**config.mk**
```make
export PLATFORM = ihp-sg13g2
export DESIGN_NAME = cache_ctrl_2way
export DESIGN_NICKNAME = d
export VERILOG_FILES = /design/src/rtl/cache_ctrl_2way.sv
export SDC_FILE = /design/constraint.sdc
export NUM_CORES = 2
export LEC_CHECK = 0
export ABC_CLOCK_PERIOD_IN_PS = 6000
export BUFFER_PORTS_ARGS = -buffer_cell sg13g2_buf_2
export CAP_MARGIN = 20
export CORE_UTILIZATION = 30
export DETAILED_ROUTE_END_ITERATION = 12
export GPL_ROUTABILITY_DRIVEN = 0
export HOLD_SLACK_MARGIN = 0.06
export PLACE_DENSITY = 0.57
export SYNTH_ARGS = -nofsm -noshare
export SYNTH_HDL_FRONTEND = slang
export SYNTH_SLANG_ARGS = --single-unit
export TNS_END_PERCENT = 10
```
**constraint.sdc**
```tcl
create_clock -name clk -period 6 [get_ports clk]
set_clock_uncertainty 0.15 [all_clocks]
set_input_delay 1.8 -clock clk [delete_from_list [all_inputs] [get_ports clk]]
set_output_delay 1.8 -clock clk [all_outputs]
set_load 0.02 [all_outputs]
```
**src/rtl/cache_ctrl_2way.sv**
```systemverilog
// 2-way set-associative, write-back, write-allocate cache controller with a word-serial memory port.
// Optional feature macro: CACHE_STATS_EN enables saturating hit/miss counters (tied to 0 otherwise).
module cache_ctrl_2way #(
    parameter int unsigned ADDR_W = 10,
    parameter int unsigned DATA_W = 32,
    parameter int unsigned WORDS  = 4,
    parameter int unsigned SETS   = 4
) (
    input  logic              clk,
    input  logic              rst,
    input  logic              cpuReq,
    input  logic              isRead,
    input  logic [ADDR_W-1:0] address,
    input  logic [DATA_W-1:0] writeData,
    output logic [DATA_W-1:0] readData,
    output logic              cpuReady,
    output logic              isHit,
    output logic              memReq,
    output logic              memWrite,
    output logic [ADDR_W-1:0] memAddr,
    output logic [DATA_W-1:0] memWriteData,
    input  logic [DATA_W-1:0] memReadData,
    input  logic              memAck,
    output logic [15:0]       hitCount,
    output logic [15:0]       missCount
);
    localparam int unsigned WORD_W = $clog2(WORDS);
    localparam int unsigned IDX_W  = $clog2(SETS);
    localparam int unsigned TAG_W  = ADDR_W - IDX_W - WORD_W - 2;
    localparam int unsigned CNT_W  = 16;
    localparam logic [WORD_W-1:0] LAST_BEAT = WORD_W'(WORDS - 1);

    typedef enum logic [1:0] {IDLE, COMPARE, WRITEBACK, ALLOCATE} stateT;

    stateT state;

    logic [DATA_W-1:0] dataArr [2][SETS][WORDS];
    logic [TAG_W-1:0]  tagArr  [2][SETS];
    logic [SETS-1:0]   validArr [2];
    logic [SETS-1:0]   dirtyArr [2];
    logic [SETS-1:0]   lru;

    logic              reqRead;
    logic [ADDR_W-1:0] reqAddr;
    logic [DATA_W-1:0] reqData;
    logic              missFlag;
    logic              victimWay;
    logic [TAG_W-1:0]  victimTag;
    logic [WORD_W-1:0] beat;

    logic [IDX_W-1:0]  reqIdx;
    logic [TAG_W-1:0]  reqTag;
    logic [WORD_W-1:0] reqWord;
    logic [WORD_W-1:0] beatNext;
    logic              victimSel;
    logic              allocDone;

    assign reqIdx    = reqAddr[2+WORD_W +: IDX_W];
    assign reqTag    = reqAddr[ADDR_W-1 -: TAG_W];
    assign reqWord   = reqAddr[2 +: WORD_W];
    assign beatNext  = beat + WORD_W'(1);
    assign allocDone = (state == ALLOCATE) && memAck && (beat == LAST_BEAT);

    // Lookup looks at the incoming request in IDLE so a hit can complete in the COMPARE cycle.
    logic [ADDR_W-1:0] lookAddr;
    logic [IDX_W-1:0]  lookIdx;
    logic [TAG_W-1:0]  lookTag;
    logic [WORD_W-1:0] lookWord;
    logic              hit0;
    logic              hit1;
    logic              lookHit;
    logic              lookWay;
    logic              unusedLookBits;

    assign lookAddr       = (state == IDLE) ? address : reqAddr;
    assign lookIdx        = lookAddr[2+WORD_W +: IDX_W];
    assign lookTag        = lookAddr[ADDR_W-1 -: TAG_W];
    assign lookWord       = lookAddr[2 +: WORD_W];
    assign hit0           = validArr[0][lookIdx] && (tagArr[0][lookIdx] == lookTag);
    assign hit1           = validArr[1][lookIdx] && (tagArr[1][lookIdx] == lookTag);
    assign lookHit        = hit0 || hit1;
    assign lookWay        = hit1;
    assign unusedLookBits = ^lookAddr[1:0];

    // Victim: first invalid way, otherwise the least recently used one.
    assign victimSel = !validArr[0][reqIdx] ? 1'b0 :
                       !validArr[1][reqIdx] ? 1'b1 : lru[reqIdx];

    logic              dataWe;
    logic              dataWay;
    logic [WORD_W-1:0] dataWord;
    logic [DATA_W-1:0] dataWdata;

    always_comb begin
        dataWe    = 1'b0;
        dataWay   = lookWay;
        dataWord  = reqWord;
        dataWdata = reqData;
        if (!rst) begin
            if ((state == COMPARE) && lookHit && !reqRead) begin
                dataWe = 1'b1;
            end else if ((state == ALLOCATE) && memAck) begin
                dataWe    = 1'b1;
                dataWay   = victimWay;
                dataWord  = beat;
                dataWdata = memReadData;
            end
        end
    end

    // Data and tag storage carry no reset; valid bits qualify their contents.
    always_ff @(posedge clk) begin
        if (dataWe) begin
            dataArr[dataWay][reqIdx][dataWord] <= dataWdata;
        end
        if (!rst && allocDone) begin
            tagArr[victimWay][reqIdx] <= reqTag;
        end
    end

    always_ff @(posedge clk) begin
        if (rst) begin
            state        <= IDLE;
            validArr     <= '{default: '0};
            dirtyArr     <= '{default: '0};
            lru          <= '0;
            reqRead      <= 1'b0;
            reqAddr      <= '0;
            reqData      <= '0;
            missFlag     <= 1'b0;
            victimWay    <= 1'b0;
            victimTag    <= '0;
            beat         <= '0;
            readData     <= '0;
            cpuReady     <= 1'b0;
            isHit        <= 1'b0;
            memReq       <= 1'b0;
            memWrite     <= 1'b0;
            memAddr      <= '0;
            memWriteData <= '0;
        end else begin
            cpuReady <= 1'b0;
            isHit    <= 1'b0;
            case (state)
                IDLE: begin
                    if (cpuReq) begin
                        reqRead  <= isRead;
                        reqAddr  <= address;
                        reqData  <= writeData;
                        missFlag <= 1'b0;
                        state    <= COMPARE;
                        if (lookHit) begin
                            cpuReady <= 1'b1;
                            isHit    <= 1'b1;
                            if (isRead) begin
                                readData <= dataArr[lookWay][lookIdx][lookWord];
                            end
                        end
                    end
                end
                COMPARE: begin
                    if (lookHit) begin
                        if (!reqRead) begin
                            dirtyArr[lookWay][reqIdx] <= 1'b1;
                        end
                        lru[reqIdx] <= ~lookWay;
                        state       <= IDLE;
                    end else begin
                        missFlag  <= 1'b1;
                        victimWay <= victimSel;
                        victimTag <= tagArr[victimSel][reqIdx];
                        beat      <= '0;
                        memReq    <= 1'b1;
                        if (validArr[victimSel][reqIdx] && dirtyArr[victimSel][reqIdx]) begin
                            state        <= WRITEBACK;
                            memWrite     <= 1'b1;
                            memAddr      <= {tagArr[victimSel][reqIdx], reqIdx, WORD_W'(0), 2'b00};
                            memWriteData <= dataArr[victimSel][reqIdx][0];
                        end else begin
                            state    <= ALLOCATE;
                            memWrite <= 1'b0;
                            memAddr  <= {reqTag, reqIdx, WORD_W'(0), 2'b00};
                        end
                    end
                end
                WRITEBACK: begin
                    if (memAck) begin
                        if (beat == LAST_BEAT) begin
                            dirtyArr[victimWay][reqIdx] <= 1'b0;
                            state    <= ALLOCATE;
                            beat     <= '0;
                            memWrite <= 1'b0;
                            memAddr  <= {reqTag, reqIdx, WORD_W'(0), 2'b00};
                        end else begin
                            beat         <= beatNext;
                            memAddr      <= {victimTag, reqIdx, beatNext, 2'b00};
                            memWriteData <= dataArr[victimWay][reqIdx][beatNext];
                        end
                    end
                end
                ALLOCATE: begin
                    if (memAck) begin
                        if (beat == LAST_BEAT) begin
                            validArr[victimWay][reqIdx] <= 1'b1;
                            dirtyArr[victimWay][reqIdx] <= 1'b0;
                            memReq   <= 1'b0;
                            state    <= COMPARE;
                            cpuReady <= 1'b1;
                            isHit    <= !missFlag;
                            // The requested word may be arriving on this very beat.
                            if (reqRead) begin
                                readData <= (reqWord == beat) ? memReadData
                                                              : dataArr[victimWay][reqIdx][reqWord];
                            end
                        end else begin
                            beat    <= beatNext;
                            memAddr <= {reqTag, reqIdx, beatNext, 2'b00};
                        end
                    end
                end
                default: state <= IDLE;
            endcase
        end
    end

`ifdef CACHE_STATS_EN
    always_ff @(posedge clk) begin
        if (rst) begin
            hitCount  <= '0;
            missCount <= '0;
        end else if (cpuReady) begin
            if (isHit) begin
                if (hitCount != {CNT_W{1'b1}}) hitCount <= hitCount + CNT_W'(1);
            end else begin
                if (missCount != {CNT_W{1'b1}}) missCount <= missCount + CNT_W'(1);
            end
        end
    end
`else
    assign hitCount  = '0;
    assign missCount = '0;
`endif

endmodule

```
==> impl_metrics.ini <==
[sta]
fin_tns_setup_ps = 0
rsz0062_at_grt = false
fmax_mhz = 197
min_period_ps = 5060
worstMarginPinSlew_ps = 1070
finalSetupViolCount = 0
max_slew_margin_pct = 57.5
fin_ws_ps = 936
finalCritPeriodShare_pct = 84.4
hold_violations = 0
drv_fanout = 1
slew_viol_final = 0

[floorplan]
nWellTaps = 0
die_h_um = 677
io_pins = 189
initial_utilization_pct = 30.2
core-area_um2 = 410000
die_w_um = 677
std_cell_rows = 169
die_area_um2 = 459000

[place]
dp_hpwl_um = 231000
port_buffers = 152
place_inst = 6289
place_ws_ps = 487
place_area_um2 = 130000

[yosys]
synth_ff_type = dfrbpq_1
seq_area_frac_synth_pct = 47.6
avgSynthCellArea_um2 = 25.5
ys_ff_latch = 1202
synth_most_common_cell = mux2_1
netlist_top_cells_area = dfrbpq_1 (48%), mux2_1 (19%), mux4_1 (17%)
netlist_instances = 4858
mappedNetlistArea_um2 = 124000
ys_types = 37
netlist.area_leader.share_pct = 47.6
ys_warn_count = 1
synthTopCellsByCount = mux2_1 (1,329), dfrbpq_1 (1,202), mux4_1 (554)
synth_area_leader_cell = dfrbpq_1

[run]
max-cap-violations = 0

[cts]
clkLatencyLatePin_ps = 450
clockBufferDepth = 4
ctsResizeCount = 0
cts_hold_buffers = 0
h-tree-depth = 5
cts_tree = done
cts.sinks = 1202
cts_setup_buffers = 0
cts_root_buf = buf_16
numCtsBuffers = 200
path_clk_slew_ps = 20

[critical_path]
crit_start = address[5]
critPathTopFamily = simple AND/OR/NAND/NOR gates
critical_path_arrival_ps = 5240
cp_common_cell = buf_1
crit_buf_inv = 4
crit_chain = buf_2 -> mux2_1 -> buf_1 -> mux4_1 -> xnor2_1 -> nand3_1 -> nor2_1 -> buf_1 -> nor4_1 -> or2_1 -> nand2_2 -> buf_1 -> mux2_1
reg2reg_to = memWriteData[29]$_SDFFE_PP0P_
regToRegSetupSlack_ps = 1810
cp-start-kind = primary input
path_max_fanout = 8
slowest_stage = nor2_1
crit_type = in -> reg
crit_required_ps = 6170
cpPeakStageDelay_ps = 640
rr_worst_depth = 15
crit_end = dataArr[0][248]$_DFFE_PP_
crit_cells = 13
worstReg2RegStart = reqAddr[5]$_SDFFE_PP0P_
crit_path_end_kind = register

[power]
power.internal_w = 0.0167
share_comb_of_total_power_pct = 7.4
fin_total_pwr_w = 0.0202
ir_drop_mv = 3.78
p_leak_nw = 17800
switching_power_w = 0.00354
powerDensity_nw_per_um2 = 145
swShare_pct = 17.5
power_frac_seq_pct = 54.3
clkPwrFrac_pct = 38.3

[drt]
wl_um = 308000
vias = 43266
postRouteAntennaNets = 0
drt_pass1_iterations = 5
drc = 0
first_iter_violations = 2325
via_per_inst = 6.66
post_drt_wl_per_cell_um = 47.4

[global_route]
grt_pass1_wl_um = 428000
antenna_found_initial = 2
grt_usage_pct = 8.42
grt_overflow = 0
grt_max_degree = 17
grt_pass1_vias = 45823

[layout]
fin_nets = 6570
diodes = 0
drive_gt1_share_pct = 7.26
fillers = 25310
area_delta_synth_final_pct = 12.4
final_cells = 6499
final_area_um2 = 139000

[outcome]
violations = fanout limit
run_status = finished with violations

[hold_path]
min_path_type = reg -> reg
-- area by class of cell --
type	count	area, µm²	share of cell area (%)
clock buffer	210	9530	6.84
inverter	16	87.1	0.0626
multi-input combinational	3010	55200	39.7
sequential	1202	58900	42.3
tie	1236	8970	6.45
timing repair buffer	825	6510	4.68
-- per-layer routing --
metal,wire length [µm],up-vias,global-route usage [%]
Metal5,601,-,0.0379
Metal2,154000,20899,19.2
Metal3,146000,750,14.6
Metal4,6550,26,0.233
Metal1,-,21591,-
-- tightest hold or removal path: cells and delay by family, from the launching register on --
kind	cells	cell delay, ps
AOI/OAI and AO/OA	1	40
DFF	1	170
and+or+nand+nor	1	40
-- worst min path at each step --
stage	end	cells past startpoint	start	slack [ps]
after floorplan	lru[1]$_SDFFE_PP0P_	2	lru[1]$_SDFFE_PP0P_	110
after global placement	lru[3]$_SDFFE_PP0P_	2	lru[3]$_SDFFE_PP0P_	130
after detailed placement	lru[1]$_SDFFE_PP0P_	2	lru[1]$_SDFFE_PP0P_	130
after CTS	lru[1]$_SDFFE_PP0P_	2	lru[1]$_SDFFE_PP0P_	140
after global routing	readData[30]$_SDFFE_PP0P_	2	readData[30]$_SDFFE_PP0P_	150
final	readData[5]$_SDFFE_PP0P_	2	readData[5]$_SDFFE_PP0P_	140
-- sequential cells by signal (all words and copies together), names as in the netlist, 4 cells and up, named ones only --
name	flops
dataArr	1024
victimTag	4
reqData	32
tagArr	32
reqAddr	8
validArr	8
memWriteData	32
readData	32
dirtyArr	8
memAddr	7
lru	4
-- stage by stage --
step | hold WS [ps] | utilization [%]
after floorplan | 114 | -
after global placement | 125 | 31.6
after detailed placement | 129 | 31.6
after CTS | 136 | 33.9
after global routing | 152 | 33.9
final | 135 | 33.9
-- power by group through the flow --
stage	clock network [W]	registers, W	logic [W]
floorplan	0	0.0111	0.00103
global placement	0	0.0111	0.00148
detailed placement	0	0.0111	0.00148
CTS	0.00777	0.0110	0.00148
global route	0.00807	0.0110	0.00161
finish	0.00775	0.0110	0.00149
-- cells by family after synthesis --
logic type                share of synthesized area, %
muxes                                             36.5
buffers and inverters                             7.85
DFF                                               47.6
other                                           0.0117
and+or+nand+nor                                   4.66
xor gates and xnor gates                         0.164
AOI/OAI and AO/OA                                 3.21
-- cells in the final DEF (no fill, tap or decap), drive strengths merged --
| cell | count |
|---|---|
| nand2b | 6 |
| xor2 | 5 |
| inv | 16 |
| o21ai | 141 |
| and3 | 1 |
| dfrbpq | 1202 |
| a21o | 5 |
| nor4 | 7 |
| a22oi | 74 |
| or2 | 7 |
| nand3 | 18 |
| a221oi | 34 |
| or3 | 1 |
| nor2b | 100 |
| tiehi | 1202 |
| mux4 | 554 |
| and4 | 1 |
| a21oi | 146 |
| nand3b | 3 |
| nor3 | 78 |
| nand2 | 336 |
| and2 | 16 |
| buf | 1035 |
| nor2 | 138 |
| xnor2 | 9 |
| mux2 | 1330 |
| tielo | 34 |
(Power assumes the default switching activity.)
